--- src/rtl/baud_tick_generator.sv ---
// Baud tick generator: programmable divisor producing an oversampled
// receive-sample tick (rxenable) and a transmit-bit tick (txenable) that
// fires on every OVERSAMPLE-th receive tick.
//
// Divisor programming is a two-step bus sequence: the low byte is parked
// in a staging register, and the high-byte write commits both halves to
// the active divisor in one edge, so software never runs the counter on
// a half-updated divisor.
//
// Parameter legality: DIV_WIDTH 9..16, OVERSAMPLE a power of two 2..64.
module baud_tick_generator #(
   parameter int          DIV_WIDTH   = 16,
   parameter int          OVERSAMPLE  = 16,
   parameter logic [15:0] DEFAULT_DIV = 16'd325
) (
   input  logic       clk,
   input  logic       rst,
   input  logic       wr,
   input  logic [1:0] ioaddr,
   input  logic [7:0] data,
   output logic       rxenable,
   output logic       txenable
);

   // Width of the high-byte slice that survives into the active divisor.
   localparam int HI_W  = DIV_WIDTH - 8;
   localparam int SUB_W = $clog2(OVERSAMPLE);

   localparam logic [DIV_WIDTH-1:0] RST_DIV  = DEFAULT_DIV[DIV_WIDTH-1:0];
   localparam logic [7:0]           RST_LOW  = DEFAULT_DIV[7:0];
   localparam logic [DIV_WIDTH-1:0] DIV_ZERO = '0;
   localparam logic [DIV_WIDTH-1:0] DIV_ONE  = DIV_WIDTH'(1);
   localparam logic [SUB_W-1:0]     SUB_ONE  = SUB_W'(1);
   localparam logic [SUB_W-1:0]     SUB_LAST = SUB_W'(OVERSAMPLE - 1);

   localparam logic [1:0] ADDR_DIV_LO = 2'b10;
   localparam logic [1:0] ADDR_DIV_HI = 2'b11;

   logic [7:0]           stage_q;   // low-byte staging register
   logic [DIV_WIDTH-1:0] div_q;     // active divisor
   logic [DIV_WIDTH-1:0] cnt_q;     // period down counter
   logic [SUB_W-1:0]     sub_q;     // rx ticks seen within the current tx bit

   logic                 wr_low;
   logic                 commit;
   logic [DIV_WIDTH-1:0] new_div;
   logic                 tick;
   logic                 sub_wrap;

   // Decode the bus strobe; addresses 2'b00/2'b01 fall through untouched.
   always_comb begin
      wr_low  = wr && (ioaddr == ADDR_DIV_LO);
      commit  = wr && (ioaddr == ADDR_DIV_HI);
      // High-byte bits above the divisor width are simply dropped.
      new_div = {data[HI_W-1:0], stage_q};
   end

   // Period expiry. A commit on the same edge wins, so the old period's
   // final tick is suppressed and the new divisor starts cleanly. A zero
   // divisor leaves the counter parked at 0 with no tick.
   always_comb begin
      tick     = !commit && (cnt_q == DIV_ZERO) && (div_q != DIV_ZERO);
      sub_wrap = (sub_q == SUB_LAST);
   end

   // Any unused upper data bits (narrow divisor builds) are tied off here.
   generate
      if (HI_W < 8) begin : g_unused_hi
         logic unused_hi;
         assign unused_hi = ^data[7:HI_W];
      end
   endgenerate

   // Low-byte staging: only a low-byte write touches it.
   always_ff @(posedge clk or negedge rst) begin
      if (!rst)
         stage_q <= RST_LOW;
      else if (wr_low)
         stage_q <= data;
   end

   // Active divisor: replaced atomically by the high-byte commit.
   always_ff @(posedge clk or negedge rst) begin
      if (!rst)
         div_q <= RST_DIV;
      else if (commit)
         div_q <= new_div;
   end

   // Down counter: load on commit, count to zero, reload on expiry.
   always_ff @(posedge clk or negedge rst) begin
      if (!rst)
         cnt_q <= RST_DIV;
      else if (commit)
         cnt_q <= new_div;
      else if (cnt_q != DIV_ZERO)
         cnt_q <= cnt_q - DIV_ONE;
      else if (div_q != DIV_ZERO)
         cnt_q <= div_q;
   end

   // Oversample sub-counter: advances per rx tick; the power-of-two width
   // makes the wrap from OVERSAMPLE-1 to 0 a natural rollover.
   always_ff @(posedge clk or negedge rst) begin
      if (!rst)
         sub_q <= '0;
      else if (commit)
         sub_q <= '0;
      else if (tick)
         sub_q <= sub_q + SUB_ONE;
   end

   // Registered single-cycle ticks; tx rides on the rx tick that wraps.
   always_ff @(posedge clk or negedge rst) begin
      if (!rst) begin
         rxenable <= 1'b0;
         txenable <= 1'b0;
      end else begin
         rxenable <= tick;
         txenable <= tick && sub_wrap;
      end
   end

endmodule

--- config.mk ---
export PLATFORM = asap7
export DESIGN_NAME = baud_tick_generator
export DESIGN_NICKNAME = d
export VERILOG_FILES = /design/src/rtl/baud_tick_generator.sv
export SDC_FILE = /design/constraint.sdc
export NUM_CORES = 1
export LEC_CHECK = 0
export BUFFER_PORTS_ARGS = -buffer_cell BUFx2_ASAP7_75t_R
export CAP_MARGIN = 20
export CORE_MARGIN = 1
export CORE_UTILIZATION = 45
export CORNER = WC
export DETAILED_ROUTE_END_ITERATION = 8
export GPL_TIMING_DRIVEN = 0
export PLACE_DENSITY = 0.66
export SYNTH_ARGS = -nofsm -noshare
export SYNTH_HDL_FRONTEND = slang
export SYNTH_SLANG_ARGS = --single-unit
export TNS_END_PERCENT = 5
--- constraint.sdc ---
# times in ps, capacitances in fF
create_clock -name clk -period 405 [get_ports clk]
set_input_delay 20.25 -clock clk [delete_from_list [all_inputs] [get_ports clk]]
set_output_delay 20.25 -clock clk [all_outputs]
set_load 2 [all_outputs]
== Yosys cells after proc, flatten, opt, wreduce, memory -nomap -nowiden ==
Index checks and enable logic that the tools add are counted.

* Register bits after elaboration: 46

* Add/subtract/negate cells: 2
* Eq/ne operators: 3
* Mux-type cells: 5
* Reductions and logical operators: 11

{| class="wikitable"
|+ Operators with widths
! operator !! number
|-
| 16-bit two-way mux || 3
|-
| 16-bit nonzero test || 2
|-
| 16-bit zero test || 1
|-
| 16-bit by 1-bit subtractor with 16-bit output, second input constant || 1
|-
| 4-bit two-way mux || 2
|-
| 1-bit logical AND || 5
|-
| 4-bit by 1-bit adder with 4-bit output, second input constant || 1
|-
| 2-bit == test, second input constant || 2
|-
| 4-bit == test, second input constant || 1
|-
| 3-bit nonzero test || 1
|-
| 2-bit nonzero test || 1
|-
| 1-bit zero test || 1
|}

== Logic depth before layout (Yosys ltp) ==
Gate-level depths: netlist (run 1).

* Word-level depth: 7
* Mapped depth: 6
* Mapped depth without buffers: 5

== Worst setup path after synthesis (run 1) ==
No wires, ideal clock.

* Path kind: register to register
* Start: register cnt_q[0]
* End: register cnt_q[4]
* Library setup time: 10.6 ps
* Data arrival time: 388.1 ps
* Data required time: 394.4 ps
* Setup slack: 6.3 ps
* Stages on the path, launching flop included: 7
* Buffers on the path: 1
* Period minus slack after synthesis: 398.7 ps
* Path through: DFFASRHQNx1 AND4x2 AND2x4 AND5x2 NAND3x1 OA211x2 BUFx6f

* Longest elaborated chain between the ends: 3
* Elaborated cells between the ends (all ways): 5

{| class="wikitable"
|+ Ends and longest elaborated chain
! what !! RTL line !! RTL
|-
| from (decl) || 41 || <nowiki>logic [DIV_WIDTH-1:0] cnt_q;</nowiki>
|-
| from (signal assigned) || 95 || <nowiki>cnt_q <= new_div;</nowiki>
|-
| from (signal assigned) || 97 || <nowiki>cnt_q <= cnt_q - DIV_ONE;</nowiki>
|-
| from (signal assigned) || 99 || <nowiki>cnt_q <= div_q;</nowiki>
|-
| 16-bit by 1-bit subtractor with 16-bit output / 16-bit nonzero test (equally long branches) || 97, 96 ||
|-
| 16-bit two-way mux || 96 || <nowiki>else if (cnt_q != DIV_ZERO)</nowiki>
|-
| 16-bit two-way mux || 94 || <nowiki>else if (commit)</nowiki>
|}

Parallel ways exist; a longest one is shown, timed or not.
A chain may end at the register's enable or synchronous reset.

== Final worst setup path (run 1) ==
* Start: register cnt_q[1]
* End: register cnt_q[7]

Same word-level chain as after synthesis.

==> results.yml, run 1 <==
yosys:
  synth-seq-cells: 46
  synthSimpleGateAreaFrac: 0.2327
  synth_compound_area_frac: 0.1794
  ys_seq_area_frac: 0.4832
  netlist-cell-type-count: 34
  synth_comb_area_leader: "simple AND/OR/NAND/NOR gates"
  synth_xor_xnor_area_share: 0.04889
  synthAdderAreaFrac: 0
  yosys-top-cells-area: "DFFASRHQNx1, AO21x1, NOR2x1"
  syn_area_sq_um: 36.09
  avgSynthCellArea_sq_um: 0.1597
  ys_warn_count: 1
  yosysTopAreaCell: "DFFASRHQNx1"
  syn_inst: 226
  synth_top_area_share: 0.4832
cts:
  cts_tree: "done"
  htreeDepth: 2
  clk_latency_ps: 84
  cts.clk_slew.worst_paths_ps: 66
  clockBufferDepth: 2
  cts.sinks: 46
  numCtsBuffers: 5
  cts_root_buf: "BUFx2"
cells_and_area:
  drive_above_1_share: 0.3743
  nets: 347
  area_growth_pct: 25.90
  final_cell_area_sq_um: 45.43
  antenna_cells: 0
floorplanning:
  core_sq_um: 76.98
  dieHeight_um: 10.95
  io_pins: 15
  rows: 32
  start_util: 0.4688
  die_area_sq_um: 120.0
  fp.dieW_um: 10.95
grt:
  grt_use_total: 0.07097
  grt_pass1_vias: 2265
  grt_max_degree: 20
  overflow: 0
  grt_pass1_wl_mm: 1.092
timing:
  worst_slack_ps: -1.757
  whs_ps: 8.220
  min_period_over_period: 1.004
  relSlewSlack: 0.6871
  fin_worst_skew_ps: 10.72
  setup_violations: 3
  hold_violations: 0
  fmax_ghz: 2.458
  fin_crit_ps: 406.8
  slew_violations: 0
  setup_tns_ps: -4.102
  rsz0062_at_grt: "yes"
  tightest_slew_ps: 100.1
detailed_routing:
  dr.pass1.iters: 4
  via_per_inst: 6.367
  detail_route.iter0.violations: 62
  remaining_drc_errors: 0
  vias: 2534
  wl_per_cell_um: 1.729
  routed_wl_um: 688
  drtAntennaViolNets: 0
critical_path:
  path_class: "reg2reg"
  critical_path_arrival_ps: 488
  cp_cell_sequence: "AND4x2, AND2x4, AND5x2, NAND3x1, OA211x2, BUFx6f"
  crit_fanout: 4
  cp_top_family: "simple AND/OR/NAND/NOR gates"
  end_kind: "flop"
  max_stage_delay_ps: 114
  slowest_stage: "DFFASRHQNx1"
  cp-start-kind: "flop"
  cp.required_ps: 487
  critPathBufInv: 1
pwr:
  clkPwrFrac: 0.155
  internal_power_uw: 214.6
  power_frac_comb: 0.397
  pwr-share-seq: 0.448
  power.net_switching_uw: 105.7
  powerDensity_nw_per_um2: 7060
  power.leakage_uw: 0.4145
  swShare: 0.3295
  ir_drop_v: 0.001703
status:
  violations: "negative setup slack"
  status: "finished with violations"
place:
  placed_area_sq_um: 41.41
  post-dp-hpwl_um: 493.3
  io_buffers: 14
  gp_congestion: 0.5514
min_path:
  hp-class: "in2async"
job:
  maxCapViolations: 0
==> power groups by stage <==
stage	Combinational (uW)	Clock (uW)	Sequential (uW)
floorplan	88.7	0	145
global placement	98.7	0	150
detailed placement	100	0	150
CTS	115	50.8	144
global route	133	53.6	146
finish	127	49.7	144
==> registers in the layout (all words and copies together) (netlist names) <==
signal,cells
cnt_q,16
txenable,1
div_q,16
sub_q,4
rxenable,1
stage_q,8
==> cell usage in the layout, fill, tap and decap left out, drive strengths merged, types with 5 or more instances in the layout <==
cell	count
AND2	10
AND3	9
AND4	7
AND5	9
AO21	26
AO22	6
AO221	6
AOI21	5
BUF	74
DFFASRHQN	46
INV	20
NAND2	13
NOR2	18
OA21	6
OAI21	5
OR2	7
TIEHI	46
XNOR2	7
==> area by class of cell <==
| type | count | area, sq um |
|---|---|---|
| fill | 419 | 31.55 |
| sequential | 46 | 17.44 |
| multi-input combinational | 148 | 16.99 |
| timing repair buffer | 56 | 4.476 |
| tie | 46 | 2.012 |
| tap | 64 | 1.866 |
| buffer | 12 | 1.196 |
| inverter | 19 | 0.8456 |
| clock buffer | 6 | 0.5395 |
| clock inverter | 1 | 0.07290 |
==> layer usage <==
metal,vias to the layer above,global-route usage,wire length (um)
M1,950,-,-
M2,1415,0.1573,255
M3,157,0.1493,351
M4,12,0.02393,68
M5,0,0.01415,13
M6,0,0,0
M7,-,0,0
==> Yosys cell counts (all sizes together) <==
library cell  instances
OA211                 3
NAND3                 3
OR2                   7
OAI22                 1
OR3                   1
OAI21                 5
AND3                  9
NOR2                 18
NAND2                13
XNOR2                 7
AND5                  9
AO221                 6
AO22                  6
AND2                 10
AO21                 26
AO211                 1
DFFASRHQN            46
INV                  19
XOR2                  4
OA21                  6
AND4                  7
AOI21                 5
NOR3                  1
BUF                  12
TIEHI                 1
==> worst register-to-register path, stage by stage (launching register included) <==
cell,delay (ps)
DFFASRHQNx1,114
AND4x2,73
AND2x4,39
AND5x2,61
NAND3x1,27
OA211x2,65
BUFx6f,27
==> path summary, 6_finish.rpt <==
kind	startpoint	to	slack, ps	cells after the start
worst max-delay path	cnt_q[1]$_DFFE_PN0P_	cnt_q[7]$_DFFE_PN0P_	-2	6
worst min-delay path	rst	div_q[0]$_DFFE_PN1P_	8	5
worst max register to register	cnt_q[1]$_DFFE_PN0P_	cnt_q[7]$_DFFE_PN0P_	-2	6
worst min register to register	div_q[7]$_DFFE_PN0P_	div_q[7]$_DFFE_PN0P_	92	1
max in group asynchronous	rst	div_q[2]$_DFFE_PN1P_	299	6
min in group clk	data[0]	div_q[8]$_DFFE_PN1P_	9	4
==> timing repair <==
action	in CTS	in global routing
hold endpoints to repair	55	0
hold buffers	21	0
resized for setup	1	3
cloned	0	0
endpoints found under the setup margin	16	12
pin swaps	2	7
setup buffers	10	9
==> per-stage QoR <==
stage / total power, uW / std cells / utilization / setup WS, ps
2_1_floorplan: 233.8 / 271 / - / 6.285
3_3_place_gp: 248.7 / 349 / 0.5318 / -20.19
3_5_place_dp: 250.3 / 351 / 0.5379 / -20.07
4_1_cts: 309.2 / 389 / 0.5763 / 0.9843
5_1_grt: 331.8 / 398 / 0.5902 / -5.395
6_report: 320.7 / 398 / 0.5902 / -1.757
==> cells by family after synthesis <==
kind of cell,after synthesis
xor gates and xnor gates,11
DFF,46
other,1
and+or+nand+nor,78
buffers and inverters,31
AOI/OAI and AO/OA,59
(Power assumes the default switching activity.)
==> run 2: changes to the inputs <==
CORE_UTILIZATION = 55   (was 45)
PLACE_DENSITY = 0.78   (was 0.66)
==> results.yml, run 2 (synthesis results as in run 1) <==
cells_and_area:
  final_cell_count_no_fill: 385
  multiInputGateArea_sq_um: 17.00
  drive_above_1_share: 0.3639
  final_core_util: 0.7086
  fill_cells: 332
  area_growth_pct: 23.72
  top_regs: "cnt_q: 16 flops, div_q: 16 flops, stage_q: 8 flops"
  nets: 339
  layout_commonest_cell: "BUFx2"
  mostFrequentLayoutCells: "BUFx2, DFFASRHQNx1, TIEHIx1"
  antenna_cells: 0
  ff_latch_area_sq_um: 17.44
timing:
  hold_violations: 0
  rsz0062_at_grt: "yes"
  setup_tns_ps: -1.503
  worst_slack_ps: -1.435
  setup_violations: 2
  fin_worst_skew_ps: 11.46
  tightest_slew_ps: 101.9
  fmax_ghz: 2.460
  min_period_over_period: 1.004
  fin_crit_ps: 406.4
  relSlewSlack: 0.6817
  slew_violations: 0
detailed_routing:
  remaining_drc_errors: 0
  routed_wl_um: 669
  wl_per_cell_um: 1.738
  wl_m2_um: 250
  vias: 2478
  detail_route.iter0.violations: 45
  route.m3.wl_um: 346
  m4WireLength_um: 55
  via_per_inst: 6.436
  drtAntennaViolNets: 0
  dr.pass1.iters: 4
min_path:
  hp-class: "in2reg"
grt:
  grt_pass1_vias: 2290
  grt_max_degree: 20
  grt_use_total: 0.08693
  grt_pass1_wl_mm: 1.093
  overflow: 0
critical_path:
  critical_path_arrival_ps: 500
  end_kind: "flop"
  cp.required_ps: 499
  path_class: "reg2reg"
  cp-start-kind: "flop"
  crit_fanout: 6
status:
  status: "finished with violations"
  violations: "negative setup slack"
cts:
  cts.sinks: 46
  clk_latency_ps: 88
  cts_root_buf: "BUFx2"
  clockBufferDepth: 2
  cts_tree: "done"
  numCtsBuffers: 5
  cts.clk_slew.worst_paths_ps: 65
  htreeDepth: 2
pwr:
  powerDensity_nw_per_um2: 6997
  power.leakage_uw: 0.4045
  ir_drop_v: 0.001998
floorplanning:
  io_pins: 15
  die_area_sq_um: 102.0
  fp.dieW_um: 10.10
  dieHeight_um: 10.10
  core_sq_um: 63.00
  rows: 29
  start_util: 0.5728
place:
  dpl.cell_count: 345
  io_buffers: 14
  post-dp-hpwl_um: 497.9
  gp_congestion: 0.5341
job:
  maxCapViolations: 0
## run 2: path summary, 6_finish.rpt
| path | endpoint | slack [ps] | cells past startpoint | start |
|---|---|---|---|---|
| max in group asynchronous | stage_q[0]$_DFFE_PN1P_ | 292 | 5 | rst |
| worst min-delay path | div_q[10]$_DFFE_PN0P_ | 6 | 4 | data[2] |
| worst min register to register | div_q[7]$_DFFE_PN0P_ | 85 | 1 | div_q[7]$_DFFE_PN0P_ |
| min in group asynchronous | stage_q[6]$_DFFE_PN1P_ | 15 | 5 | rst |
| worst max-delay path | cnt_q[7]$_DFFE_PN0P_ | -1 | 6 | cnt_q[7]$_DFFE_PN0P_ |
| worst max register to register | cnt_q[7]$_DFFE_PN0P_ | -1 | 6 | cnt_q[7]$_DFFE_PN0P_ |
## run 2: through the flow
step | hold WS [ps] | cell area, sq um | power, uW | setup slack, ps
floorplan | -22.59 | 38.05 | 233.8 | 6.285
global placement | 60.11 | 40.77 | 248.4 | -18.61
detailed placement | 43.76 | 41.23 | 250.9 | -20.44
CTS | 3.657 | 44.08 | 308.9 | -7.541
global route | 1.621 | 44.64 | 322.9 | -10.58
finish | 6.327 | 44.64 | 312.4 | -1.435
## run 2: per-layer routing
metal	track usage	vias to the layer above	part of all wire
M3	0.1773	139	0.52
M1	-	935	-
M6	0	0	0
M5	0.02282	0	0.024
M2	0.2008	1388	0.37
M7	0	-	0
M4	0.02352	16	0.082
## run 2: where the power goes
part,leakage [uW],internal [uW],switching [uW]
clock,0.00860,13.1,35.3
combinational,0.290,72.5,46.9
sequential,0.106,120,24.8
total,0.404,205,107
## run 2: critical path: stages, from the launching register on
cell	delay [ps]
DFFASRHQNx1	133
AND4x2	71
AND2x4	38
AND5x2	56
NAND3x1	23
OA211x2	64
BUFx6f	28
## run 2: layout make-up
type,instances,area share
Multi-Input combinational cell,148,0.3808
Tap cell,58,0.03788
Clock inverter,3,0.005552
Clock buffer,5,0.008165
Tie cell,46,0.04507
Sequential cell,46,0.3906
Buffer,12,0.02678
Inverter,19,0.01894
Timing Repair Buffer,48,0.08622
## run 2: timing repair
item,in CTS,in global routing
pin swaps,3,8
cloned,0,0
resized for setup,1,4
setup buffers,10,2
setup endpoints to repair,17,13
hold buffers,20,0
hold endpoints to repair,56,0
==> run 3: changes to the inputs <==
BUFFER_PORTS_ARGS = -buffer_cell BUFx4_ASAP7_75t_R   (was -buffer_cell BUFx2_ASAP7_75t_R)
CORE_MARGIN = not set   (was 1)
PLACE_DENSITY = 0.86   (was 0.78)
==> results.yml, run 3 (synthesis results as in run 1) <==
pwr:
  powerDensity_nw_per_um2: 7271
  total_power_uw: 325.8
  ir_drop_v: 0.001745
  power.leakage_uw: 0.4110
detailed_routing:
  wl_per_cell_um: 1.825
  detail_route.iter0.violations: 63
  dr.pass1.iters: 4
  vias: 2553
  drtAntennaViolNets: 0
  route.m3.wl_um: 388
  routed_wl_um: 708
  via_per_inst: 6.580
  wl_m2_um: 219
  remaining_drc_errors: 0
  m4WireLength_um: 84
critical_path:
  critical_path_arrival_ps: 491
  cp_cell_sequence: "AND4x2, AND2x4, AND5x2, NAND3x1, OA211x2, BUFx6f"
  end_kind: "flop"
  path_class: "reg2reg"
  reg2reg_setup_slack_ps: 6
  cp.required_ps: 496
  crit_fanout: 6
  r2r_end: "cnt_q[7]$_DFFE_PN0P_"
  r2r_cells: 6
  max_stage_delay_ps: 128
  reg2reg_from: "cnt_q[7]$_DFFE_PN0P_"
  cp-start-kind: "flop"
  slowest_stage: "DFFASRHQNx1"
cts:
  cts_tree: "done"
  clk_latency_ps: 83
  cts_root_buf: "BUFx2"
  numCtsBuffers: 5
  htreeDepth: 2
  cts.clk_slew.worst_paths_ps: 61
  cts.sinks: 46
  clockBufferDepth: 2
cells_and_area:
  nets: 342
  mostFrequentLayoutCells: "BUFx2, DFFASRHQNx1, TIEHIx1"
  antenna_cells: 0
  final_core_util: 0.7112
  drive_above_1_share: 0.3606
  area_growth_pct: 24.16
  fill_cells: 303
  top_regs: "cnt_q: 16 flops, div_q: 16 flops, stage_q: 8 flops"
floorplanning:
  rows: 29
  fp.dieW_um: 10.10
  io_pins: 15
  start_util: 0.5728
  core_sq_um: 63.00
  dieHeight_um: 10.10
  die_area_sq_um: 102.0
place:
  io_buffers: 14
  gp_congestion: 0.5442
  pre_cts_ws_ps: -22.94
  post-dp-hpwl_um: 493.6
timing:
  fin_worst_skew_ps: 8.592
  rsz0062_at_grt: "yes"
  whs_ps: 6.611
  setup_tns_ps: 0
  min_period_over_period: 0.9863
  worst_slack_ps: 5.554
  setup_violations: 0
  relSlewSlack: 0.2693
  tightest_slew_ps: 233.8
  hold_violations: 0
  slew_violations: 0
  fin_crit_ps: 399.4
  fmax_ghz: 2.503
min_path:
  hp-class: "in2async"
grt:
  grt_max_degree: 36
  grt_pass1_vias: 2363
  overflow: 0
  grt_use_total: 0.08840
  grt_pass1_wl_mm: 1.108
status:
  status: "finished clean"
job:
  maxCapViolations: 0
==> run 3: cell type report <==
cell class	count	area [sq um]	area share
plain buffers	12	1.196	0.02668
multi-input cells	148	16.64	0.3713
clock buffers	8	0.8165	0.01822
inverters	19	0.8456	0.01887
tie cells	46	2.012	0.04491
flip-flops and latches	46	17.44	0.3892
well taps	58	1.691	0.03775
repair buffers	51	4.170	0.09307
==> run 3: layer usage <==
metal	GRT usage	vias up	part of all wire
M7	0	-	0
M6	0	0	0
M5	0.02536	0	0.021
M4	0.01987	13	0.12
M3	0.2019	202	0.55
M2	0.1799	1397	0.31
M1	-	941	-
==> run 3: how the worst max path moves through the flow <==
| stage | from | endpoint | slack [ps] | cells after the start |
|---|---|---|---|---|
| 6_report | cnt_q[7]$_DFFE_PN0P_ | cnt_q[7]$_DFFE_PN0P_ | 6 | 6 |
| 5_1_grt | cnt_q[7]$_DFFE_PN0P_ | cnt_q[7]$_DFFE_PN0P_ | -3 | 6 |
| 4_1_cts | cnt_q[5]$_DFFE_PN0P_ | cnt_q[7]$_DFFE_PN0P_ | 0.2 | 6 |
| 3_5_place_dp | cnt_q[0]$_DFFE_PN1P_ | cnt_q[7]$_DFFE_PN0P_ | -23 | 6 |
| 3_3_place_gp | cnt_q[0]$_DFFE_PN1P_ | cnt_q[7]$_DFFE_PN0P_ | -18 | 6 |
| 2_1_floorplan | cnt_q[0]$_DFFE_PN1P_ | cnt_q[4]$_DFFE_PN0P_ | 6 | 6 |
==> run 3: stage by stage <==
stage,instance area (sq um),instances
6_report,44.80,388
5_1_grt,44.80,388
4_1_cts,44.10,380
3_5_place_dp,41.17,343
3_3_place_gp,41.17,343
2_1_floorplan,38.05,271
==> run 3: report_power, final <==
group | internal (uW) | total (uW) | switching [uW]
clock network | 26.4 | 58.0 | 31.6
registers | 120 | 143 | 23.3
logic | 75.2 | 125 | 49.4
total | 221 | 326 | 104
==> run 3: repair_timing <==
item,CTS,global route
setup endpoints to repair,17,15
endpoints found under the hold margin,65,1
cloned,0,0
hold buffers,20,1
gates resized for setup,0,2
setup buffers,9,7
pin swaps,1,4
==> run 3: worst max-delay path, delay by kind of cell (launching register included) <==
kind	cells	cell delay [ps]
and+or+nand+nor	4	188
DFF	1	128
AOI/OAI and AO/OA	1	63
buffers and inverters	1	27
